This run uses the IHP SG13G2 PDK with a modified .lib file. The gates' delay, capacitance and power values were changed, so the results differ from those of the original IHP SG13G2. The other PDK files (.lef, .gds, wire RC) are unchanged.

===== config.mk =====
export PLATFORM = ihp-sg13g2
export DESIGN_NAME = hist_curve_calc
export DESIGN_NICKNAME = d
export VERILOG_FILES = /design/src/rtl/hist_pkg.sv /design/src/rtl/curve_skid_buf.sv /design/src/rtl/hist_curve_calc.sv
export SDC_FILE = /design/constraint.sdc
export NUM_CORES = 1
export LEC_CHECK = 0
export ABC_AREA = 1
export BUFFER_PORTS_ARGS = -buffer_cell sg13g2_buf_2
export CAP_MARGIN = 0
export CORE_ASPECT_RATIO = 1.25
export CORE_MARGIN = 18
export CORE_UTILIZATION = 51
export CTS_CLUSTER_SIZE = 5
export DETAILED_ROUTE_END_ITERATION = 10
export LIB_FILES = /design/modified/sg13g2_stdcell_typ_1p20V_25C.lib
export PLACE_DENSITY = 0.75
export SETUP_SLACK_MARGIN = 0.5
export SLEW_MARGIN = 20
export SYNTH_ARGS = -nofsm -noshare
export SYNTH_HDL_FRONTEND = slang
export SYNTH_SLANG_ARGS = --single-unit

===== constraint.sdc =====
create_clock -name pclk -period 5 [get_ports pclk]
set_input_delay 1.5 -clock pclk [delete_from_list [all_inputs] [get_ports pclk]]
set_output_delay 1.5 -clock pclk [all_outputs]
set_load 0.01 [all_outputs]

===== src/rtl/hist_pkg.sv =====
// Shared types and constants for the histogram tone-curve stage.
// Optional clip-limit support is controlled by the CURVE_CLIP_LIMIT_EN macro.
package hist_pkg;
   localparam int BIN_NUM    = 128;
   localparam int ADDR_W     = 7;
   localparam int CNT_W      = 16;
   localparam int TOTAL_LOG2 = 15;
   localparam int BLK_W      = 7;
   localparam int EXC_W      = 23;
   localparam int CDF_W      = 23;

   typedef enum logic [2:0] {
      ST_IDLE      = 3'd0,
      ST_CLIP      = 3'd1,
      ST_CLIP_WAIT = 3'd2,
      ST_CURVE     = 3'd3,
      ST_DRAIN     = 3'd4,
      ST_DONE      = 3'd5
   } state_t;

   typedef struct packed {
      logic [ADDR_W-1:0] addr;
      logic [7:0]        data;
      logic [BLK_W-1:0]  block;
   } curve_entry_t;

   // min(255, cdf*255 >> TOTAL_LOG2), with cdf*255 formed as (cdf<<8)-cdf.
   function automatic logic [7:0] curve_value(input logic [CDF_W-1:0] cdf);
      logic [30:0] prod;
      logic [30:0] scaled;
      prod   = ({8'd0, cdf} << 8) - {8'd0, cdf};
      scaled = prod >> TOTAL_LOG2;
      curve_value = (scaled > 31'd255) ? 8'hFF : scaled[7:0];
   endfunction
endpackage


===== src/rtl/curve_skid_buf.sv =====
// Two-entry valid/ready buffer for curve entries; the head entry stays
// stable while valid is high and ready is low.
module curve_skid_buf
   import hist_pkg::*;
(
   input  logic         clk,
   input  logic         rst,
   input  logic         push,
   input  curve_entry_t push_data,
   input  logic         ready,
   output logic         valid,
   output curve_entry_t data,
   output logic [1:0]   count
);

   curve_entry_t mem [0:1];
   logic         wr_ptr;
   logic         rd_ptr;
   logic         pop;

   assign valid = (count != 2'd0);
   assign data  = mem[rd_ptr];
   assign pop   = valid & ready;

   // The producer only pushes when an entry is free, so no overflow guard here.
   always_ff @(posedge clk) begin
      if (rst) begin
         mem[0] <= '0;
         mem[1] <= '0;
         wr_ptr <= 1'b0;
         rd_ptr <= 1'b0;
         count  <= 2'd0;
      end else begin
         if (push) begin
            mem[wr_ptr] <= push_data;
            wr_ptr      <= ~wr_ptr;
         end
         if (pop) begin
            rd_ptr <= ~rd_ptr;
         end
         count <= count + {1'b0, push} - {1'b0, pop};
      end
   end

endmodule


===== src/rtl/hist_curve_calc.sv =====
// Reads a block histogram, optionally clips and redistributes (CURVE_CLIP_LIMIT_EN),
// builds the CDF and streams a 128-entry tone curve while clearing each bin.
module hist_curve_calc
   import hist_pkg::*;
(
   input  logic             pclk,
   input  logic             rst,
   input  logic             start_i,
   input  logic [BLK_W-1:0] block_idx_i,
   input  logic [CNT_W-1:0] clip_limit_i,
   output logic             busy_o,
   output logic             done_o,
   output logic             hist_rd_o,
   output logic [6:0]       hist_addr_o,
   input  logic [CNT_W-1:0] hist_data_i,
   output logic             hist_clr_o,
   output logic [6:0]       hist_clr_addr_o,
   output logic             curve_valid_o,
   input  logic             curve_ready_i,
   output logic [6:0]       curve_addr_o,
   output logic [7:0]       curve_data_o,
   output logic [BLK_W-1:0] curve_block_o
);

   state_t            state;
   state_t            state_next;
   logic [BLK_W-1:0]  block_q;
   logic [7:0]        issue_cnt;
   logic              rd_pending;
   logic [6:0]        pend_addr;
   logic [CDF_W-1:0]  cdf;
   logic [CDF_W-1:0]  cdf_next;
   logic [CNT_W-1:0]  clip_w;
   logic [CNT_W-1:0]  add_w;
   logic [CNT_W-1:0]  h_min;
   logic [CNT_W:0]    b_w;
   logic [1:0]        skid_count;
   logic              skid_pop;
   logic [2:0]        occupancy;
   logic              issue_ok;
   logic              push;
   logic              start_ok;
   curve_entry_t      push_entry;
   curve_entry_t      out_entry;

`ifdef CURVE_CLIP_LIMIT_EN
   localparam state_t FIRST_PHASE = ST_CLIP;
   logic [CNT_W-1:0] clip_q;
   logic [EXC_W-1:0] excess;
   logic [EXC_W-1:0] excess_inc;
   logic [EXC_W-1:0] add_full;
   logic [CNT_W-1:0] over;

   assign over       = hist_data_i - clip_q;
   assign excess_inc = (hist_data_i > clip_q) ? {7'd0, over} : '0;
   assign add_full   = excess >> 7;
   assign add_w      = (add_full > {7'd0, {CNT_W{1'b1}}}) ? {CNT_W{1'b1}} : add_full[CNT_W-1:0];
   assign clip_w     = clip_q;

   always_ff @(posedge pclk) begin
      if (rst) begin
         clip_q <= '0;
         excess <= '0;
      end else if (start_ok) begin
         clip_q <= clip_limit_i;
         excess <= '0;
      end else if (rd_pending && (state == ST_CLIP || state == ST_CLIP_WAIT)) begin
         excess <= excess + excess_inc;
      end
   end
`else
   localparam state_t FIRST_PHASE = ST_CURVE;
   logic unused_clip;

   // Without clipping the min() below is a pass-through and nothing is added.
   assign clip_w      = {CNT_W{1'b1}};
   assign add_w       = '0;
   assign unused_clip = ^clip_limit_i;
`endif

   assign start_ok   = (state == ST_IDLE) && start_i;
   assign skid_pop   = curve_valid_o & curve_ready_i;
   // Occupancy the skid buffer will have once this cycle's traffic settles.
   assign occupancy  = {1'b0, skid_count} + {2'b00, rd_pending} - {2'b00, skid_pop};
   assign issue_ok   = (issue_cnt < 8'd128) && (occupancy < 3'd2);
   assign push       = (state == ST_CURVE) && rd_pending;
   assign h_min      = (hist_data_i < clip_w) ? hist_data_i : clip_w;
   assign b_w        = {1'b0, h_min} + {1'b0, add_w};
   assign cdf_next   = cdf + {6'd0, b_w};
   assign push_entry = '{addr: pend_addr, data: curve_value(cdf_next), block: block_q};

   always_ff @(posedge pclk) begin
      if (rst) begin
         state <= ST_IDLE;
      end else begin
         state <= state_next;
      end
   end

   always_comb begin
      state_next = state;
      case (state)
         ST_IDLE:      if (start_i) state_next = FIRST_PHASE;
         ST_CLIP:      if (issue_cnt == 8'd127) state_next = ST_CLIP_WAIT;
         ST_CLIP_WAIT: state_next = ST_CURVE;
         ST_CURVE:     if (issue_cnt == 8'd128 && !rd_pending) state_next = ST_DRAIN;
         ST_DRAIN:     if (skid_count == 2'd0) state_next = ST_DONE;
         ST_DONE:      state_next = ST_IDLE;
         default:      state_next = ST_IDLE;
      endcase
   end

   always_comb begin
      busy_o          = 1'b0;
      done_o          = 1'b0;
      hist_rd_o       = 1'b0;
      hist_addr_o     = '0;
      hist_clr_o      = 1'b0;
      hist_clr_addr_o = '0;
      case (state)
         ST_CLIP: begin
            busy_o      = 1'b1;
            hist_rd_o   = 1'b1;
            hist_addr_o = issue_cnt[6:0];
         end
         ST_CLIP_WAIT: busy_o = 1'b1;
         ST_CURVE: begin
            busy_o          = 1'b1;
            hist_rd_o       = issue_ok;
            hist_addr_o     = issue_ok ? issue_cnt[6:0] : 7'd0;
            hist_clr_o      = rd_pending;
            hist_clr_addr_o = rd_pending ? pend_addr : 7'd0;
         end
         ST_DRAIN: busy_o = 1'b1;
         ST_DONE:  done_o = 1'b1;
         default: ;
      endcase
   end

   always_ff @(posedge pclk) begin
      if (rst) begin
         block_q    <= '0;
         issue_cnt  <= '0;
         rd_pending <= 1'b0;
         pend_addr  <= '0;
         cdf        <= '0;
      end else begin
         rd_pending <= hist_rd_o;
         pend_addr  <= hist_addr_o;
         if (start_ok) begin
            block_q   <= block_idx_i;
            issue_cnt <= '0;
         end else if (state == ST_CLIP_WAIT) begin
            issue_cnt <= '0;
         end else if (hist_rd_o) begin
            issue_cnt <= issue_cnt + 8'd1;
         end
         if (start_ok) begin
            cdf <= '0;
         end else if (push) begin
            cdf <= cdf_next;
         end
      end
   end

   curve_skid_buf u_skid (
      .clk       (pclk),
      .rst       (rst),
      .push      (push),
      .push_data (push_entry),
      .ready     (curve_ready_i),
      .valid     (curve_valid_o),
      .data      (out_entry),
      .count     (skid_count)
   );

   assign curve_addr_o  = out_entry.addr;
   assign curve_data_o  = out_entry.data;
   assign curve_block_o = out_entry.block;

endmodule


===== ihp-sg13g2_excerpts/config.mk =====
# Some lines of ihp-sg13g2/config.mk
# The design's config.mk overrides what is set with ?=.
export DONT_USE_CELLS += \
sg13g2_lgcp_1 \
sg13g2_sighold \
sg13g2_slgcp_1 \
sg13g2_dfrbp_2
export IO_PLACER_V ?= Metal2
export IO_PLACER_H ?= Metal3
export MIN_ROUTING_LAYER    ?= Metal2
export MAX_ROUTING_LAYER    ?= Metal5

===== ihp-sg13g2_excerpts/tech.lef =====
# Some lines of ihp-sg13g2/lef/sg13g2_tech.lef
LAYER Metal2
  TYPE ROUTING ;
  DIRECTION VERTICAL ;
  PITCH 0.48 ;
  WIDTH 0.20 ;
END Metal2
LAYER Metal3
  TYPE ROUTING ;
  DIRECTION HORIZONTAL ;
  PITCH 0.42 ;
  WIDTH 0.20 ;
END Metal3
LAYER Metal4
  TYPE ROUTING ;
  DIRECTION VERTICAL ;
  PITCH 0.48 ;
  WIDTH 0.20 ;
END Metal4
LAYER Metal5
  TYPE ROUTING ;
  DIRECTION HORIZONTAL ;
  PITCH 0.42 ;
  WIDTH 0.20 ;
END Metal5
# Some lines of ihp-sg13g2/lef/sg13g2_stdcell.lef
SITE CoreSite
  CLASS CORE ;
  SIZE 0.48 BY 3.78 ;
END CoreSite

===== ihp-sg13g2_excerpts/setRC.tcl =====
# Some lines of ihp-sg13g2/setRC.tcl
# kohm/um and pF/um, for estimates until the routed wires are extracted.
set_layer_rc -layer Metal2 -resistance 2.53519E-03 -capacitance 1.69121E-04
set_layer_rc -layer Metal3 -resistance 1.54329E-03 -capacitance 1.82832E-04
set_layer_rc -layer Metal4 -resistance 6.31424E-04 -capacitance 1.66454E-04
set_layer_rc -layer Metal5 -resistance 6.84051E-04 -capacitance 8.57431E-05
set_wire_rc -signal -resistance 2.07259E-03 -capacitance 1.73072E-04
set_wire_rc -clock -resistance 2.48603E-03 -capacitance 1.44812E-04

===== ihp-sg13g2_excerpts/modified/cells.lib =====
/* Modified .lib (not the original IHP SG13G2 values) */
/* An excerpt, not the whole library; the values are the modified ones that the flow read. Cells:
   for some kinds of gate, the type with the most total area after synthesis (run 1). Some cells of
   the worst setup path after layout (run 1) are included. Some of that path's arcs have their delay
   table, with only the index points near the path's slews and loads. Further tables are examples,
   with their first few index points only. Other cells, attributes and tables are omitted. */
/* /design/modified/sg13g2_stdcell_typ_1p20V_25C.lib (modified) */
library (sg13g2_stdcell_typ_1p20V_25C) {
  delay_model : table_lookup;
  capacitive_load_unit (1,pf);
  leakage_power_unit : "1pW";
  time_unit : "1ns";
  voltage_unit : "1V";
  input_threshold_pct_fall : 50;
  input_threshold_pct_rise : 50;
  nom_voltage : 1.2;
  output_threshold_pct_fall : 50;
  output_threshold_pct_rise : 50;
  slew_lower_threshold_pct_fall : 20;
  slew_lower_threshold_pct_rise : 20;
  slew_upper_threshold_pct_fall : 80;
  slew_upper_threshold_pct_rise : 80;
  power_lut_template (POWER_7x7ds1) {
    variable_1 : input_transition_time;
    variable_2 : total_output_net_capacitance;
  }
  lu_table_template (TIMING_DELAY_7x7ds1) {
    variable_1 : input_net_transition;
    variable_2 : total_output_net_capacitance;
  }
  power_lut_template (passive_POWER_7x1ds1) {
    variable_1 : input_transition_time;
  }
  cell (sg13g2_a21o_1) {
    area : 12.7008;
    cell_leakage_power : 250.108;
    pin (X) {
      direction : "output";
      function : "((A1*A2)+B1)";
      timing () {
        related_pin : "A1";
        timing_sense : positive_unate;
        timing_type : combinational;
        cell_rise (TIMING_DELAY_7x7ds1) {
          index_1 ("0.0186, 0.0966");
          index_2 ("0.001, 0.0234, 0.039");
          values ( \
            "0.122768, 0.230219, 0.297119", \
            "0.177297, 0.284938, 0.351806" \
          );
        }
      }
    }
    pin (A1) {
      direction : "input";
      capacitance : 0.0033698;
      rise_capacitance : 0.00336038;
      fall_capacitance : 0.00337924;
    }
    pin (A2) {
      direction : "input";
      capacitance : 0.0034811;
      rise_capacitance : 0.00353572;
      fall_capacitance : 0.00342647;
    }
    pin (B1) {
      direction : "input";
      capacitance : 0.00326322;
      rise_capacitance : 0.00334299;
      fall_capacitance : 0.00318346;
    }
  }
  cell (sg13g2_and2_1) {
    area : 9.072;
    cell_leakage_power : 188.526;
    pin (X) {
      direction : "output";
      function : "(A*B)";
      timing () {
        related_pin : "A";
        timing_sense : positive_unate;
        timing_type : combinational;
        cell_rise (TIMING_DELAY_7x7ds1) {
          index_1 ("0.0186, 0.0966, 0.174");
          index_2 ("0.001, 0.0234");
          values ( \
            "0.0755791, 0.153993", \
            "0.112275, 0.191799", \
            "0.136357, 0.216822" \
          );
        }
      }
    }
    pin (A) {
      direction : "input";
      capacitance : 0.0030765;
      rise_capacitance : 0.00307869;
      fall_capacitance : 0.0030743;
    }
    pin (B) {
      direction : "input";
      capacitance : 0.00306871;
      rise_capacitance : 0.00313329;
      fall_capacitance : 0.00300412;
    }
  }
  cell (sg13g2_buf_1) {
    area : 7.2576;
    cell_leakage_power : 249.316;
    pin (X) {
      direction : "output";
      function : "A";
    }
    pin (A) {
      direction : "input";
      capacitance : 0.00217285;
      rise_capacitance : 0.00220102;
      fall_capacitance : 0.00214469;
    }
  }
  cell (sg13g2_buf_2) {
    area : 9.072;
    pin (X) {
      direction : "output";
      function : "A";
      timing () {
        related_pin : "A";
        timing_sense : positive_unate;
        timing_type : combinational;
        cell_fall (TIMING_DELAY_7x7ds1) {
          index_1 ("0.0186, 0.0966");
          index_2 ("0.001, 0.0468");
          values ( \
            "0.0622687, 0.125019", \
            "0.0992753, 0.163352" \
          );
        }
      }
    }
    pin (A) {
      direction : "input";
      capacitance : 0.00251449;
      rise_capacitance : 0.00255648;
      fall_capacitance : 0.0024725;
    }
  }
  cell (sg13g2_dfrbpq_1) {
    area : 48.9888;
    cell_leakage_power : 791.3;
    pin (Q) {
      direction : "output";
      function : "IQ";
      timing () {
        related_pin : "CLK";
        timing_sense : non_unate;
        timing_type : rising_edge;
        cell_rise (TIMING_DELAY_7x7ds1) {
          index_1 ("0.0186, 0.0966");
          index_2 ("0.001, 0.0234, 0.039");
          values ( \
            "0.234468, 0.332334, 0.397308", \
            "0.290824, 0.389553, 0.454701" \
          );
        }
      }
    }
    pin (CLK) {
      direction : "input";
      capacitance : 0.00310204;
      rise_capacitance : 0.00332567;
      fall_capacitance : 0.00284114;
      internal_power () {
        rise_power (passive_POWER_7x1ds1) {
          index_1 ("0.0186, 0.0966, 0.174");
          values ( \
            "0.00806416, 0.00778216, 0.00780144" \
          );
        }
      }
    }
    pin (D) {
      direction : "input";
      capacitance : 0.00158997;
      rise_capacitance : 0.00157867;
      fall_capacitance : 0.00160129;
    }
    pin (RESET_B) {
      direction : "input";
      capacitance : 0.00569706;
      rise_capacitance : 0.00570818;
      fall_capacitance : 0.00568779;
    }
    ff (IQ,IQN) {
      clear : "RESET_B'";
      clocked_on : "CLK";
      next_state : "D";
    }
  }
  cell (sg13g2_inv_1) {
    area : 5.4432;
    cell_leakage_power : 96.3949;
    pin (Y) {
      direction : "output";
      function : "!(A)";
      internal_power () {
        related_pin : "A";
        rise_power (POWER_7x7ds1) {
          index_1 ("0.0186, 0.0966, 0.174");
          index_2 ("0.001, 0.0234");
          values ( \
            "0.00127543, 0.00164013", \
            "0.00127505, 0.00143711", \
            "0.00142918, 0.00139033" \
          );
        }
      }
    }
    pin (A) {
      direction : "input";
      capacitance : 0.00301082;
      rise_capacitance : 0.00306516;
      fall_capacitance : 0.0029565;
    }
  }
  cell (sg13g2_inv_8) {
    area : 18.144;
    pin (Y) {
      direction : "output";
      function : "!(A)";
      timing () {
        related_pin : "A";
        timing_sense : negative_unate;
        timing_type : combinational;
        cell_rise (TIMING_DELAY_7x7ds1) {
          index_1 ("0.0186, 0.0966");
          index_2 ("0.001, 0.1872");
          values ( \
            "0.0287438, 0.148945", \
            "0.0528873, 0.223546" \
          );
        }
      }
    }
    pin (A) {
      direction : "input";
      capacitance : 0.0235732;
      rise_capacitance : 0.0239947;
      fall_capacitance : 0.0231518;
    }
  }
  cell (sg13g2_mux2_1) {
    area : 18.144;
    cell_leakage_power : 374.435;
    pin (X) {
      direction : "output";
      function : "(!S*A0)+(S*A1)";
      timing () {
        related_pin : "A0";
        timing_sense : positive_unate;
        timing_type : combinational;
        cell_rise (TIMING_DELAY_7x7ds1) {
          index_1 ("0.0186, 0.0966");
          index_2 ("0.001, 0.0234, 0.039");
          values ( \
            "0.0793178, 0.150218, 0.194784", \
            "0.114972, 0.186207, 0.23087" \
          );
        }
      }
    }
    pin (A0) {
      direction : "input";
      capacitance : 0.00289177;
      rise_capacitance : 0.00293593;
      fall_capacitance : 0.0028476;
    }
    pin (A1) {
      direction : "input";
      capacitance : 0.00299999;
      rise_capacitance : 0.00304398;
      fall_capacitance : 0.00295601;
    }
    pin (S) {
      direction : "input";
      capacitance : 0.00525232;
      rise_capacitance : 0.00530045;
      fall_capacitance : 0.00520419;
    }
  }
  cell (sg13g2_nand2_1) {
    area : 7.2576;
    cell_leakage_power : 118.619;
    pin (Y) {
      direction : "output";
      function : "!(A*B)";
      internal_power () {
        related_pin : "B";
        rise_power (POWER_7x7ds1) {
          index_1 ("0.0186, 0.0966, 0.174");
          index_2 ("0.001, 0.0234, 0.039");
          values ( \
            "0.00189897, 0.0020426, 0.00201857", \
            "0.00175046, 0.00191008, 0.00191514", \
            "0.00186371, 0.00185004, 0.00188617" \
          );
        }
      }
    }
    pin (A) {
      direction : "input";
      capacitance : 0.0026262;
      rise_capacitance : 0.00266415;
      fall_capacitance : 0.00258824;
    }
    pin (B) {
      direction : "input";
      capacitance : 0.00271009;
      rise_capacitance : 0.00281739;
      fall_capacitance : 0.00260278;
    }
  }
  cell (sg13g2_nand2_2) {
    area : 10.8864;
    pin (Y) {
      direction : "output";
      function : "!(A*B)";
      timing () {
        related_pin : "A";
        timing_sense : negative_unate;
        timing_type : combinational;
        cell_fall (TIMING_DELAY_7x7ds1) {
          index_1 ("0.0186, 0.0966");
          index_2 ("0.001, 0.0468");
          values ( \
            "0.0280366, 0.129772", \
            "0.0491508, 0.171584" \
          );
        }
      }
    }
    pin (A) {
      direction : "input";
      capacitance : 0.00508837;
      rise_capacitance : 0.00517264;
      fall_capacitance : 0.00500412;
    }
    pin (B) {
      direction : "input";
      capacitance : 0.00519895;
      rise_capacitance : 0.0054166;
      fall_capacitance : 0.00498129;
    }
  }
  cell (sg13g2_nand3_1) {
    area : 9.072;
    pin (Y) {
      direction : "output";
      function : "!(A*B*C)";
      timing () {
        related_pin : "A";
        timing_sense : negative_unate;
        timing_type : combinational;
        cell_fall (TIMING_DELAY_7x7ds1) {
          index_1 ("0.0186, 0.0966");
          index_2 ("0.001, 0.0234");
          values ( \
            "0.0443689, 0.182045", \
            "0.0701148, 0.219252" \
          );
        }
      }
    }
    pin (A) {
      direction : "input";
      capacitance : 0.00262059;
      rise_capacitance : 0.00265332;
      fall_capacitance : 0.00258786;
    }
    pin (B) {
      direction : "input";
      capacitance : 0.00273864;
      rise_capacitance : 0.00283457;
      fall_capacitance : 0.0026427;
    }
    pin (C) {
      direction : "input";
      capacitance : 0.00271104;
      rise_capacitance : 0.00282123;
      fall_capacitance : 0.00260086;
    }
  }
  cell (sg13g2_nand4_1) {
    area : 10.8864;
    pin (Y) {
      direction : "output";
      function : "!(A*B*C*D)";
      timing () {
        related_pin : "A";
        timing_sense : negative_unate;
        timing_type : combinational;
        cell_fall (TIMING_DELAY_7x7ds1) {
          index_1 ("0.0186, 0.0966, 0.174, 0.3294");
          index_2 ("0.001, 0.0234, 0.039");
          values ( \
            "0.0577136, 0.238572, 0.362302", \
            "0.0841166, 0.272196, 0.39639", \
            "0.10272, 0.305772, 0.430748", \
            "0.129346, 0.366452, 0.497645" \
          );
        }
      }
      timing () {
        related_pin : "B";
        timing_sense : negative_unate;
        timing_type : combinational;
        cell_fall (TIMING_DELAY_7x7ds1) {
          index_1 ("0.0966, 0.174, 0.3294");
          index_2 ("0.001, 0.0234");
          values ( \
            "0.0980755, 0.284037", \
            "0.116691, 0.314711", \
            "0.14359, 0.370496" \
          );
        }
      }
    }
    pin (A) {
      direction : "input";
      capacitance : 0.00261264;
      rise_capacitance : 0.00264125;
      fall_capacitance : 0.00258402;
    }
    pin (B) {
      direction : "input";
      capacitance : 0.00273941;
      rise_capacitance : 0.00282735;
      fall_capacitance : 0.00265146;
    }
    pin (C) {
      direction : "input";
      capacitance : 0.00275645;
      rise_capacitance : 0.00285596;
      fall_capacitance : 0.00265695;
    }
    pin (D) {
      direction : "input";
      capacitance : 0.0027294;
      rise_capacitance : 0.00284036;
      fall_capacitance : 0.00261845;
    }
  }
  cell (sg13g2_nor2_1) {
    area : 7.2576;
    cell_leakage_power : 101.167;
    pin (Y) {
      direction : "output";
      function : "!(A+B)";
      timing () {
        related_pin : "A";
        timing_sense : negative_unate;
        timing_type : combinational;
        cell_rise (TIMING_DELAY_7x7ds1) {
          index_1 ("0.0186, 0.0966");
          index_2 ("0.001, 0.0234");
          values ( \
            "0.0755062, 0.311251", \
            "0.118099, 0.367272" \
          );
        }
      }
    }
    pin (A) {
      direction : "input";
      capacitance : 0.00367922;
      rise_capacitance : 0.00364474;
      fall_capacitance : 0.00371371;
    }
    pin (B) {
      direction : "input";
      capacitance : 0.00353206;
      rise_capacitance : 0.00362125;
      fall_capacitance : 0.00344286;
    }
  }
  cell (sg13g2_o21ai_1) {
    area : 9.072;
    cell_leakage_power : 273.542;
    pin (Y) {
      direction : "output";
      function : "!((A1+A2)*B1)";
      timing () {
        related_pin : "A1";
        timing_sense : negative_unate;
        timing_type : combinational;
        cell_rise (TIMING_DELAY_7x7ds1) {
          index_1 ("0.0186, 0.0966, 0.174");
          index_2 ("0.001, 0.0234");
          values ( \
            "0.121652, 0.407001", \
            "0.173534, 0.465978", \
            "0.207269, 0.516452" \
          );
        }
      }
    }
    pin (A1) {
      direction : "input";
      capacitance : 0.0032704;
      rise_capacitance : 0.00336025;
      fall_capacitance : 0.00318055;
    }
    pin (A2) {
      direction : "input";
      capacitance : 0.00324038;
      rise_capacitance : 0.00342171;
      fall_capacitance : 0.00305905;
    }
    pin (B1) {
      direction : "input";
      capacitance : 0.00311334;
      rise_capacitance : 0.00320063;
      fall_capacitance : 0.00302605;
    }
  }
  cell (sg13g2_or2_1) {
    area : 9.072;
    cell_leakage_power : 255.067;
    pin (X) {
      direction : "output";
      function : "(A+B)";
      timing () {
        related_pin : "A";
        timing_sense : positive_unate;
        timing_type : combinational;
        cell_rise (TIMING_DELAY_7x7ds1) {
          index_1 ("0.0186, 0.0966");
          index_2 ("0.001, 0.0234, 0.039");
          values ( \
            "0.0901867, 0.195746, 0.265238", \
            "0.149649, 0.256045, 0.325622" \
          );
        }
      }
    }
    pin (A) {
      direction : "input";
      capacitance : 0.00264156;
      rise_capacitance : 0.00263145;
      fall_capacitance : 0.00265166;
    }
    pin (B) {
      direction : "input";
      capacitance : 0.00245792;
      rise_capacitance : 0.00251339;
      fall_capacitance : 0.00240244;
    }
  }
  cell (sg13g2_tiehi) {
    area : 7.2576;
    cell_leakage_power : 74.9053;
    pin (L_HI) {
      direction : "output";
      function : "1";
    }
  }
  cell (sg13g2_xnor2_1) {
    area : 14.5152;
    cell_leakage_power : 305.784;
    pin (Y) {
      direction : "output";
      function : "!(A^B)";
    }
    pin (A) {
      direction : "input";
      capacitance : 0.00742076;
      rise_capacitance : 0.00746457;
      fall_capacitance : 0.00737695;
    }
    pin (B) {
      direction : "input";
      capacitance : 0.00671657;
      rise_capacitance : 0.00674469;
      fall_capacitance : 0.00668845;
    }
  }
  cell (sg13g2_xor2_1) {
    area : 14.5152;
    pin (X) {
      direction : "output";
      function : "(A^B)";
      timing () {
        related_pin : "B";
        timing_sense : non_unate;
        timing_type : combinational;
        cell_rise (TIMING_DELAY_7x7ds1) {
          index_1 ("0.0186, 0.0966");
          index_2 ("0.001, 0.0234, 0.039");
          values ( \
            "0.0554226, 0.201429, 0.300628", \
            "0.084379, 0.236828, 0.336518" \
          );
        }
      }
    }
    pin (A) {
      direction : "input";
      capacitance : 0.00758376;
      rise_capacitance : 0.00767402;
      fall_capacitance : 0.00749348;
    }
    pin (B) {
      direction : "input";
      capacitance : 0.00677901;
      rise_capacitance : 0.00688614;
      fall_capacitance : 0.00667187;
    }
  }
}

# results with the modified .lib
## Cells and area after synthesis (run 1), for the excerpt's cell types

Cells by type:

| library cell | number | area of all instances (um2) |
|---|---|---|
| dfrbpq_1 | 98 | 4800.9 |
| nand2_1 | 231 | 1676.5 |
| inv_1 | 158 | 860.0 |
| o21ai_1 | 80 | 725.8 |
| nand2_2 | 61 | 664.1 |
| nand3_1 | 51 | 462.7 |
| a21o_1 | 34 | 431.8 |
| xnor2_1 | 11 | 159.7 |
| buf_1 | 21 | 152.4 |
| mux2_1 | 8 | 145.2 |
| xor2_1 | 10 | 145.2 |
| nand4_1 | 12 | 130.6 |
| or2_1 | 10 | 90.7 |
| nor2_1 | 9 | 65.3 |
| inv_8 | 1 | 18.1 |
| and2_1 | 1 | 9.1 |
| tiehi | 1 | 7.3 |
| other types (9) | 50 | 538.9 |
| all cells | 847 | 11084.2 |

## Cell delays on the worst setup path of the routed design (run 1)

With extracted wires. A load is pins plus wire; the timer also models wire resistance, so a delay can differ from the table's value at that load.

| launch | value |
|---|---|
| path type | input to register |
| input arrival | 1.5000 ns |

Arcs:

| library cell | timing arc | edges | input wire delay (ns) | input transition (ns) | fanout | load (pF) | arc delay (ns) |
|---|---|---|---|---|---|---|---|
| buf_16 | A->X | rise->rise | 0.0003 | 0.0007 | 2 | 0.0105 | 0.0502 |
| nand2_2 | B->Y | rise->fall | 0.0001 | 0.0162 | 1 | 0.0122 | 0.0576 |
| inv_4 | A->Y | fall->rise | 0.0001 | 0.0634 | 2 | 0.0090 | 0.0566 |
| nand3_1 | B->Y | rise->fall | 0.0001 | 0.0432 | 5 | 0.0180 | 0.1680 |
| nand3_1 | B->Y | fall->rise | 0.0002 | 0.1700 | 2 | 0.0099 | 0.1113 |
| nand3_1 | A->Y | rise->fall | 0.0001 | 0.0821 | 2 | 0.0094 | 0.1206 |
| nand2_2 | A->Y | fall->rise | 0.0001 | 0.1070 | 2 | 0.0067 | 0.0523 |
| nand3_1 | A->Y | rise->fall | 0.0000 | 0.0404 | 2 | 0.0098 | 0.1068 |
| nand2_2 | A->Y | fall->rise | 0.0001 | 0.1083 | 2 | 0.0060 | 0.0511 |
| nand3_1 | A->Y | rise->fall | 0.0000 | 0.0395 | 2 | 0.0102 | 0.1089 |
| nand2_2 | A->Y | fall->rise | 0.0001 | 0.1132 | 3 | 0.0136 | 0.0679 |
| nand3_1 | A->Y | rise->fall | 0.0001 | 0.0532 | 1 | 0.0070 | 0.0941 |
| (+6 left out) | - | - | - | - | - | - | - |
| nand4_1 | A->Y | rise->fall | 0.0001 | 0.0580 | 1 | 0.0033 | 0.0903 |
| buf_2 | A->X | fall->fall | 0.0000 | 0.0887 | 4 | 0.0235 | 0.1268 |
| buf_1 | A->X | fall->fall | 0.0002 | 0.0501 | 1 | 0.0081 | 0.0853 |
| xor2_1 | B->X | fall->rise | 0.0001 | 0.0356 | 4 | 0.0177 | 0.1717 |
| nand4_1 | A->Y | rise->fall | 0.0002 | 0.1944 | 1 | 0.0041 | 0.1350 |
| inv_1 | A->Y | fall->rise | 0.0000 | 0.1083 | 1 | 0.0083 | 0.1248 |
| nand4_1 | B->Y | rise->fall | 0.0001 | 0.0986 | 1 | 0.0032 | 0.1173 |
| nand2b_2 | A_N->Y | fall->fall | 0.0000 | 0.0846 | 1 | 0.0236 | 0.1695 |
| inv_8 | A->Y | fall->rise | 0.0002 | 0.0830 | 8 | 0.0496 | 0.0907 |
| nand2_2 | A->Y | rise->fall | 0.0005 | 0.0737 | 2 | 0.0175 | 0.0848 |
| nand2_2 | A->Y | fall->rise | 0.0003 | 0.0704 | 1 | 0.0091 | 0.0478 |
| nand2_2 | A->Y | rise->fall | 0.0001 | 0.0592 | 1 | 0.0021 | 0.0417 |

| at the end point | value |
|---|---|
| arrival time | 4.3877 ns |
| data required time | 5.1257 ns |
| slack | 0.7380 ns |

# results with the modified .lib
==> results of run 1 <==
==> final cells by class <==
cell class,count,area [µm²]
flip-flops and latches,98,4800
multi-input cells,559,5150
repair buffers,114,1000
clock buffers,17,749
inverters,164,922
fillers,1223,7960
clock inverters,14,76.2
tie cells,98,711
==> worst min path at each step <==
stage	from	to	cells after the start
final	u_skid.mem[0][10]	u_skid.mem[0][10]	2
after CTS	u_skid.mem[0][8]	u_skid.mem[0][8]	2
after floorplan	u_skid.mem[0][10]	u_skid.mem[0][10]	2
after global placement	u_skid.mem[0][12]	u_skid.mem[0][12]	2
after detailed placement	u_skid.mem[0][8]	u_skid.mem[0][8]	2
after global routing	u_skid.mem[1][9]	u_skid.mem[1][9]	2
==> flip-flops by register name (all words and copies together) (netlist names), 2 cells and up, named ones only <==
name,cells
pend_addr,7
u_skid.count,2
u_skid.mem,44
block_q,7
cdf,23
state,3
issue_cnt,8
==> through the flow <==
step / area [µm²] / hold slack (ns)
2_1_floorplan: 11800 / 0.382
3_3_place_gp: 12400 / 0.394
3_5_place_dp: 12400 / 0.397
4_1_cts: 13200 / 0.412
5_1_grt: 13400 / 0.426
6_report: 13400 / 0.407
==> power breakdown <==
| part | internal [mW] | switching [mW] |
|---|---|---|
| sequential | 0.822 | 0.0215 |
| clock | 0.290 | 0.248 |
| combinational | 0.0989 | 0.204 |
| total | 1.21 | 0.473 |
==> worst max-delay path: cells and delay by family <==
family	cells	cell delay, ns
xor gates and xnor gates	1	0.17
buffers and inverters	6	0.54
and+or+nand+nor	23	2.19
==> cell usage in the layout (no fill, tap or decap) <==
cell type    n
nor2_1       9
buf_1       45
buf_8        2
or2_1       10
nand2b_1    20
inv_2        3
buf_2       67
xnor2_1     11
buf_16      17
nor2_2       3
a21o_1      34
inv_1      172
and2_1       1
inv_8        1
xor2_1      10
inv_4        2
nor4_1       3
mux2_1       8
nand2_2     63
tiehi       98
nand2b_2     2
nand4_1     12
nor3_1       1
nand3_1     51
o21ai_1     80
dfrbpq_1    98
nand2_1    229
nand3b_1    12
==> per-layer routing <==
metal   track usage [%]  vias to the layer above  routed length (µm)
Metal2             18.9                     2219               10200
Metal3             11.6                       75                7800
Metal4                0                        0                 303
Metal5                0                        -                   0
Metal1                -                     3008                   -
==> logic make-up (layout without fill, tap and decap cells) <==
family,after synthesis,count (layout),share of synthesized area (%)
simple gates,416,416,31.9
other cells,1,98,0.0655
buf+inv,189,309,10.2
compound gates,114,114,10.4
mux,8,8,1.31
xor+xnor,21,21,2.75
flops,98,98,43.3
==> what timing repair did <==
item                                    in CTS  in global routing
gates resized for setup                      0                  6
hold buffers                                 0                  0
setup buffers                                0                 18
endpoints found under the setup margin       0                 16
==> impl_metrics.tcl, run 1 <==
set metrics [dict create \
    run_status "finished with violations" \
    failed_checks "fanout limit" \
    layout-drive-gt1-share_pct 15.0 \
    relSlewSlack_pct 71.0 \
    worstSetupEndpointType "register" \
    drv_fanout 1 \
    remaining_drc_errors 0 \
    final-setup-viol-count 0 \
    row_count 43 \
    cellPowerDensity_nw_per_um2 126 \
    cap_viol_max_count 0 \
    setup_ws_ns 0.738 \
    max_stage_delay_ns 0.19 \
    floorplan.die_area_um2 33700 \
    via_count_of_the_first_global_routing_pass 5131 \
    fmax_mhz 235 \
    clock_buffers_created_by_tritoncts 17 \
    finished_core_util_pct 62.7 \
    start_util_pct 51.9 \
    power_mw 1.68 \
    io_buffers 67 \
    ys_dominant_reg_cell "dfrbpq_1" \
    syn_area_um2 11100 \
    via_per_inst 4.98 \
    synthMostInstantiatedCell "nand2_1" \
    final.setup_skew_ns 0.00681 \
    path_common_cell "nand2_2" \
    grt-ovfl-total 0 \
    netlist_instances 847 \
    cts.root.buffer_cell "buf_8" \
    crit_arrival_ns 4.39 \
    cp_data_required_time_ns 5.13 \
    cts_tree "done" \
    route.antenna.remaining_nets 0 \
    n_tap_cell 0 \
    regToRegStartpoint "cdf[0]" \
    ys_top_cells_by_count "nand2_1 (231), inv_1 (158), dfrbpq_1 (98)" \
    detailedPlacementHpwl_um 14400 \
    io_pins 84 \
    worst_hold_path_type "register to register" \
    h-tree-depth 4 \
    rr_worst_depth 29 \
    synth-seq-cells 98 \
    syn_avg_cell_area_um2 13.1 \
    regToRegSetupSlack_ns 1.64 \
    setup_repair_after_global_routing_missed_its_margin "true" \
    ys_seq_area_share_pct 43.3 \
    finalWeightedCongestion 0.510 \
    die_width_um 168 \
    worst_skew_pair.late_latency_ns 0.30 \
    final_period_minus_worst_setup_slack_ns 4.26 \
    clk_pin_slew_ns 0.03 \
    synth_top_area_share_pct 43.3 \
    grt_start_max_net_pins 17 \
    design.final.nets 1095 \
    yosys.area.top_type "dfrbpq_1" \
    placed_cells 1015 \
    regToRegEndpoint "u_skid.mem[0][11]" \
    area_growth_pct 21.0 \
    post_route_setup_tns_ns 0 \
    first_pass_iters 4 \
    startpoint "hist_data_i[0]" \
    crit_fanout 8 \
    grt_use_total_pct 7.40 \
    tightest_slew_ns 0.728 \
    ir_worst_vdd_mv 12.9 \
    p_leak_nw 792 \
    grt_pass1_wl_um 29000 \
    worst_slack_after_detailed_placement_ns 0.294 \
    part_of_the_cycle_the_worst_path_needs_pct 85.2 \
    die_h_um 201 \
    worst_path_max_delay_cell "nand3b_1" \
    number_of_slew_limit_violations_in_the_final_report 0 \
    core_area_um2 21400 \
    cts_max_path_bufs 2 \
    crit_end "u_skid.mem[0][11]" \
    yosysWarningCount 1 \
    postRouteWirelength_um 18300 \
    routed-via-count 5302 \
    final-instance-count-excl-fill 1064 \
    synth_cell_type_count 26 \
    grt_antenna_before_repair 0 \
    drt_first_iter_violations 227 \
    numClockSinks 98 \
    critical_path_class "primary input to register" \
    num_antenna_cells 0 \
    wl_per_cell_um 17.2 \
    synthTopCellsByArea "dfrbpq_1 (43%), nand2_1 (15%), inv_1 (7.8%)" \
    kind_of_launch_point_of_the_worst_setup_path "primary input" \
    finalHoldViolCount 0 \
]
Note: power is estimated with default switching activity, not from simulation.
==> inputs of run 2 (changes only) <==
--- a/config.mk
+++ b/config.mk
@@ -5,16 +5,15 @@
 export SDC_FILE = /design/constraint.sdc
 export NUM_CORES = 1
 export LEC_CHECK = 0
-export ABC_AREA = 1
 export BUFFER_PORTS_ARGS = -buffer_cell sg13g2_buf_2
 export CAP_MARGIN = 0
-export CORE_ASPECT_RATIO = 1.25
+export CORE_ASPECT_RATIO = 0.8
 export CORE_MARGIN = 18
 export CORE_UTILIZATION = 51
 export CTS_CLUSTER_SIZE = 5
 export DETAILED_ROUTE_END_ITERATION = 10
 export LIB_FILES = /design/modified/sg13g2_stdcell_typ_1p20V_25C.lib
-export PLACE_DENSITY = 0.75
+export PLACE_DENSITY = 0.73
 export SETUP_SLACK_MARGIN = 0.5
 export SLEW_MARGIN = 20
 export SYNTH_ARGS = -nofsm -noshare
# results with the modified .lib
==> run 2 against run 1 <==
Effect of this change:
- the flow finishes with violations (fanout limit, setup timing)
- clock skew is 0.0015 ns lower
- register-to-register slack got worse by 1.9 ns
- combinational power is 38% lower
- flip-flop and latch count unchanged
- global-route usage rose by 2.8 points
- non-clock buffer count increased by 279
- maximum frequency shrank 31%
- critical path type unchanged
==> impl_metrics.tcl, run 2 <==
set metrics [dict create \
    n_tap_cell 0 \
    rr_worst_depth 30 \
    io_buffers 67 \
    ys_dominant_reg_cell "dfrbpq_1" \
    path_common_cell "buf_2" \
    setup_ws_ns -1.18 \
    most-common-layout-cells "buf_1 (269), buf_2 (112), nand2_1 (104), dfrbpq_1 (98), tiehi (98)" \
    largest-register "u_skid.mem" \
    grt_use_total_pct 10.2 \
    post_route_setup_tns_ns -14.55 \
    failed_checks "fanout limit, setup timing" \
    multi_input_comb_area_um2 7640 \
    core_area_um2 26000 \
    worst_path_max_delay_cell "nor4_2" \
    crit_arrival_ns 6.23 \
    cts_max_path_bufs 2 \
    worst_skew_pair.late_latency_ns 0.30 \
    kind_of_launch_point_of_the_worst_setup_path "primary input" \
    hold_path_depth 2 \
    grt-ovfl-total 0 \
    worst_hold_path_type "register to register" \
    h-tree-depth 4 \
    remaining_drc_errors 0 \
    netlist_instances 979 \
    final.setup_skew_ns 0.00535 \
    registers_with_the_highest_flip_flop_counts "u_skid.mem (44), cdf (23), issue_cnt (8)" \
    detailed_place.area_um2 16000 \
    yosysWarningCount 1 \
    final_cell_area_um2 17500 \
    layout-drive-gt1-share_pct 13.1 \
    final_period_minus_worst_setup_slack_ns 6.18 \
    filler_cell_count 1380 \
    largest_register_ffs 44 \
    ys_top_cells_by_count "nand2_1 (108), dfrbpq_1 (98), nor2_1 (94)" \
    setup_repair_after_global_routing_missed_its_margin "true" \
    routed-via-count 7815 \
    relSlewSlack_pct 69.8 \
    via_count_of_the_first_global_routing_pass 7914 \
    final-setup-viol-count 16 \
    number_of_slew_limit_violations_in_the_final_report 0 \
    drv_fanout 1 \
    cellPowerDensity_nw_per_um2 87.2 \
    cp_data_required_time_ns 5.04 \
    route.antenna.remaining_nets 0 \
    synthTopCellsByArea "dfrbpq_1 (36%), nand2_1 (5.8%), nor2_1 (5.1%)" \
    clock_buffers_created_by_tritoncts 17 \
    first_pass_iters 5 \
    die_h_um 181 \
    synth-seq-cells 98 \
    crit_fanout 5 \
    cts-hold-fix-buffers 0 \
    max_stage_delay_ns 0.36 \
    finalHoldViolCount 0 \
    run_status "finished with violations" \
    placed_cells 1326 \
    p_leak_nw 917 \
    cts.root.buffer_cell "buf_8" \
    grt_antenna_before_repair 0 \
    synth_cell_type_count 38 \
    ir_worst_vdd_mv 3.83 \
    cap_viol_max_count 0 \
    drt_first_iter_violations 644 \
    die_width_um 217 \
    grt_start_max_net_pins 17 \
    final_common_cell "buf_1" \
    cts_tree "done" \
    synth_top_area_share_pct 35.8 \
    num_antenna_cells 0 \
    postRouteWirelength_um 30000 \
    sequential_cell_area_um2 4800 \
    critical_path_class "primary input to register" \
    grt_pass1_wl_um 48200 \
    part_of_the_cycle_the_worst_path_needs_pct 124 \
    finalWeightedCongestion 0.491 \
    detailedPlacementHpwl_um 23200 \
    floorplan.die_area_um2 39300 \
    clk_pin_slew_ns 0.03 \
    start_util_pct 51.6 \
    via_per_inst 5.55 \
    synthMostInstantiatedCell "nand2_1" \
    design.final.nets 1438 \
    fmax_mhz 162 \
    numClockSinks 98 \
    syn_area_um2 13400 \
    syn_avg_cell_area_um2 13.7 \
    row_count 38 \
    io_pins 84 \
    wl_per_cell_um 21.3 \
    final-instance-count-excl-fill 1407 \
    tightest_slew_ns 0.756 \
    ys_seq_area_share_pct 35.8 \
    worstSetupEndpointType "register" \
    area_growth_pct 30.4 \
    yosys.area.top_type "dfrbpq_1" \
    worst_slack_after_detailed_placement_ns -1.43 \
]
## run 2: worst paths after layout
kind         slack (ns)             start                end
max reg2reg       -0.29            cdf[1]  u_skid.mem[0][13]
min                0.44  u_skid.mem[0][8]   u_skid.mem[0][8]
max               -1.18    hist_data_i[1]  u_skid.mem[0][13]
min reg2reg        0.44  u_skid.mem[0][8]   u_skid.mem[0][8]
## run 2: final cells by class
cell class                      instances  share of cell area (%)
Clock buffer                           17                    4.29
Clock inverter                         14                   0.436
Inverter                               44                    1.37
Multi-Input combinational cell        743                    43.7
Sequential cell                        98                    27.5
Tie cell                               98                    4.07
Timing Repair Buffer                  393                    18.6
## run 2: critical path: cells and delay by family
kind / cells / cell delay, ns
buffers and inverters: 13 / 1.43
AOI/OAI and AO/OA: 9 / 1.84
and+or+nand+nor: 9 / 1.34
xor gates and xnor gates: 1 / 0.11
## run 2: timing repair
action | CTS | global route
endpoints found under the setup margin | 19 | 21
pin swaps | 56 | 34
resized for setup | 32 | 21
setup buffers | 34 | 16
## run 2: power breakdown
group | switching [mW] | internal [mW] | total [mW]
combinational | 0.127 | 0.0617 | 0.189
sequential | 0.00601 | 0.783 | 0.789
clock | 0.256 | 0.290 | 0.546
## run 2: cells by family after synthesis
| kind of cell | synth area share, % |
|---|---|
| compound gates | 16.5 |
| xor+xnor | 7.58 |
| buf+inv | 8.14 |
| flops | 35.8 |
| mux | 3.39 |
| other cells | 0.0542 |
| simple gates | 28.5 |
## run 2: stage by stage
step / power (mW) / hold slack, ns / utilization [%]
floorplan: 0.912 / 0.405 / -
global placement: 0.967 / 0.419 / 61.5
detailed placement: 0.971 / 0.432 / 61.5
finish: 1.52 / 0.445 / 67.2
global route: 1.59 / 0.482 / 67.2
CTS: 1.53 / 0.448 / 66.3
## run 2: routing by layer
metal	track usage, %	share of wire, %	routed length (µm)	vias to the layer above
Metal1	-	-	-	4124
Metal2	24.8	51	15400	3474
Metal3	16.7	45	13400	215
Metal4	0.0336	4.0	1200	2
Metal5	0	0.017	5	-
==> inputs of run 3 (changes only) <==
--- a/config.mk
+++ b/config.mk
@@ -13,7 +13,7 @@
 export CTS_CLUSTER_SIZE = 5
 export DETAILED_ROUTE_END_ITERATION = 10
 export LIB_FILES = /design/modified/sg13g2_stdcell_typ_1p20V_25C.lib
-export PLACE_DENSITY = 0.73
+export PLACE_DENSITY = 0.76
 export SETUP_SLACK_MARGIN = 0.5
 export SLEW_MARGIN = 20
 export SYNTH_ARGS = -nofsm -noshare
==> constraint.sdc (replaced) <==
create_clock -name pclk -period 5.1 [get_ports pclk]
set_input_delay 1.53 -clock pclk [delete_from_list [all_inputs] [get_ports pclk]]
set_output_delay 1.53 -clock pclk [all_outputs]
set_load 0.01 [all_outputs]
# results with the modified .lib
==> run 3 against run 2 <==
Effect of this change:
- flip-flop and latch count stayed put
- global-route usage is 0.12 points lower
- setup slack worse by 0.0028 ns
- utilization is 1.8 points higher
- the run still ends with fanout limit, setup timing unresolved
- critical endpoint is now u_skid.mem[1][12]
- cell area is 2.7% higher
- sequential share of layout area is 0.71 points lower
- count of clock-buffer cells in the layout stayed put
- die area stayed put
==> impl_metrics.tcl, run 3 (same netlist as run 2, synthesis figures left out) <==
set metrics [dict create \
    worst_path_max_delay_cell "nor4_2" \
    crit_fanout 4 \
    h-tree-depth 4 \
    cellPowerDensity_nw_per_um2 83.6 \
    final-setup-viol-count 17 \
    numClockSinks 98 \
    critical_path_class "primary input to register" \
    fmax_mhz 159 \
    area_growth_pct 33.9 \
    grt_start_max_net_pins 17 \
    wl_per_cell_um 21.4 \
    postRouteWirelength_um 30500 \
    final.setup_skew_ns 0.00918 \
    via_count_of_the_first_global_routing_pass 7896 \
    kind_of_launch_point_of_the_worst_setup_path "primary input" \
    ir_worst_vdd_mv 2.09 \
    core_area_um2 26000 \
    critPathTopFamily "compound AO/OA/AOI/OAI gates" \
    routed-via-count 7962 \
    cts_max_path_bufs 2 \
    layout-drive-gt1-share_pct 12.8 \
    p_leak_nw 922 \
    die_h_um 181 \
    registers_with_the_highest_flip_flop_counts "u_skid.mem (44), cdf (23), issue_cnt (8)" \
    num_antenna_cells 0 \
    via_per_inst 5.58 \
    crit_arrival_ns 6.37 \
    die_width_um 217 \
    worstSetupEndpointType "register" \
    io_buffers 67 \
    max_stage_delay_ns 0.38 \
    most-common-layout-cells "buf_1 (290), nand2_1 (101), dfrbpq_1 (98), tiehi (98), buf_2 (94)" \
    filler_cell_count 1318 \
    finalHoldViolCount 0 \
    drv_fanout 1 \
    part_of_the_cycle_the_worst_path_needs_pct 123 \
    power_mw 1.50 \
    setup_repair_after_global_routing_missed_its_margin "true" \
    run_status "finished with violations" \
    final_period_minus_worst_setup_slack_ns 6.29 \
    cts.root.buffer_cell "buf_8" \
    clock_buffers_created_by_tritoncts 17 \
    start_util_pct 51.6 \
    floorplan.die_area_um2 39300 \
    first_pass_iters 5 \
    io_pins 84 \
    n_tap_cell 0 \
    cp_data_required_time_ns 5.18 \
    row_count 38 \
    routedLengthmetal2_um 15900 \
    relSlewSlack_pct 64.8 \
    final-instance-count-excl-fill 1426 \
    grt_use_total_pct 10.0 \
    largest_register_ffs 44 \
    cap_viol_max_count 0 \
    worst_hold_path_type "register to register" \
    final_cell_area_um2 17900 \
    grt-ovfl-total 0 \
    tightest_slew_ns 0.883 \
    post_route_setup_tns_ns -15.60 \
    path_common_cell "buf_1" \
    metal3_wirelength_um 13600 \
    largest-register "u_skid.mem" \
    worst_skew_pair.late_latency_ns 0.30 \
    detailed_place.area_um2 16100 \
    metal4_wirelength_um 1050 \
    cts_tree "done" \
    finalWeightedCongestion 0.484 \
    remaining_drc_errors 0 \
    route.antenna.remaining_nets 0 \
    grt_pass1_wl_um 47800 \
    design.final.nets 1457 \
    drt_first_iter_violations 553 \
    number_of_slew_limit_violations_in_the_final_report 0 \
    clk_pin_slew_ns 0.03 \
    detailedPlacementHpwl_um 23400 \
    cp_num_buf_inv 8 \
    final_common_cell "buf_1" \
    failed_checks "fanout limit, setup timing" \
    grt_antenna_before_repair 0 \
    placed_cells 1339 \
    setup_ws_ns -1.19 \
]
[run 3: per-layer routing]
| layer | global-route usage (%) | share of wire (%) |
|---|---|---|
| Metal2 | 24.4 | 52 |
| Metal3 | 16.6 | 44 |
| Metal4 | 0.0336 | 3.4 |
| Metal5 | 0 | 0.059 |
[run 3: final cells by class]
type                    instances  area, µm²  share of cell area, %
inverters                      44        240                   1.34
clock inverters                14       76.2                  0.425
repair buffers                412       3720                   20.7
clock buffers                  17        749                   4.18
multi-input cells             743       7640                   42.6
tie cells                      98        711                   3.96
flip-flops and latches         98       4800                   26.8
[run 3: power by group]
group,internal [mW],switching [mW]
Clock,0.284,0.250
Combinational,0.0642,0.127
Sequential,0.767,0.00638
Total,1.12,0.384
[run 3: final timing paths]
| path | depth (start not counted) | startpoint | slack, ns | endpoint |
|---|---|---|---|---|
| max | 27 | hist_data_i[6] | -1.19 | u_skid.mem[1][12] |
| min | 2 | u_skid.mem[0][8] | 0.44 | u_skid.mem[0][8] |
| max reg2reg | 26 | cdf[6] | -0.26 | u_skid.mem[1][12] |
| min reg2reg | 2 | u_skid.mem[0][8] | 0.44 | u_skid.mem[0][8] |
[run 3: repair_timing]
item / CTS / global route
setup buffers: 32 / 24
resized for setup: 29 / 43
hold buffers: 0 / 0
endpoints found under the setup margin: 19 / 21
pin swaps: 46 / 45
[run 3: stage by stage]
step | setup slack (ns) | hold slack, ns | utilization (%)
2_1_floorplan | -1.17 | 0.405 | -
3_3_place_gp | -1.12 | 0.422 | 62.0
3_5_place_dp | -1.36 | 0.435 | 62.0
4_1_cts | -0.928 | 0.448 | 66.9
5_1_grt | -1.53 | 0.456 | 69.0
6_report | -1.19 | 0.442 | 69.0
[run 3: worst reg2reg max path, delay by kind of cell, from the launching register on]
kind                   cells  stage delay [ns]
buffers and inverters      7             0.80
AND/OR/NAND/NOR            6             1.41
XOR/XNOR                   2             0.40
AO/OA/AOI/OAI             11             2.21
flip-flops                 1             0.30
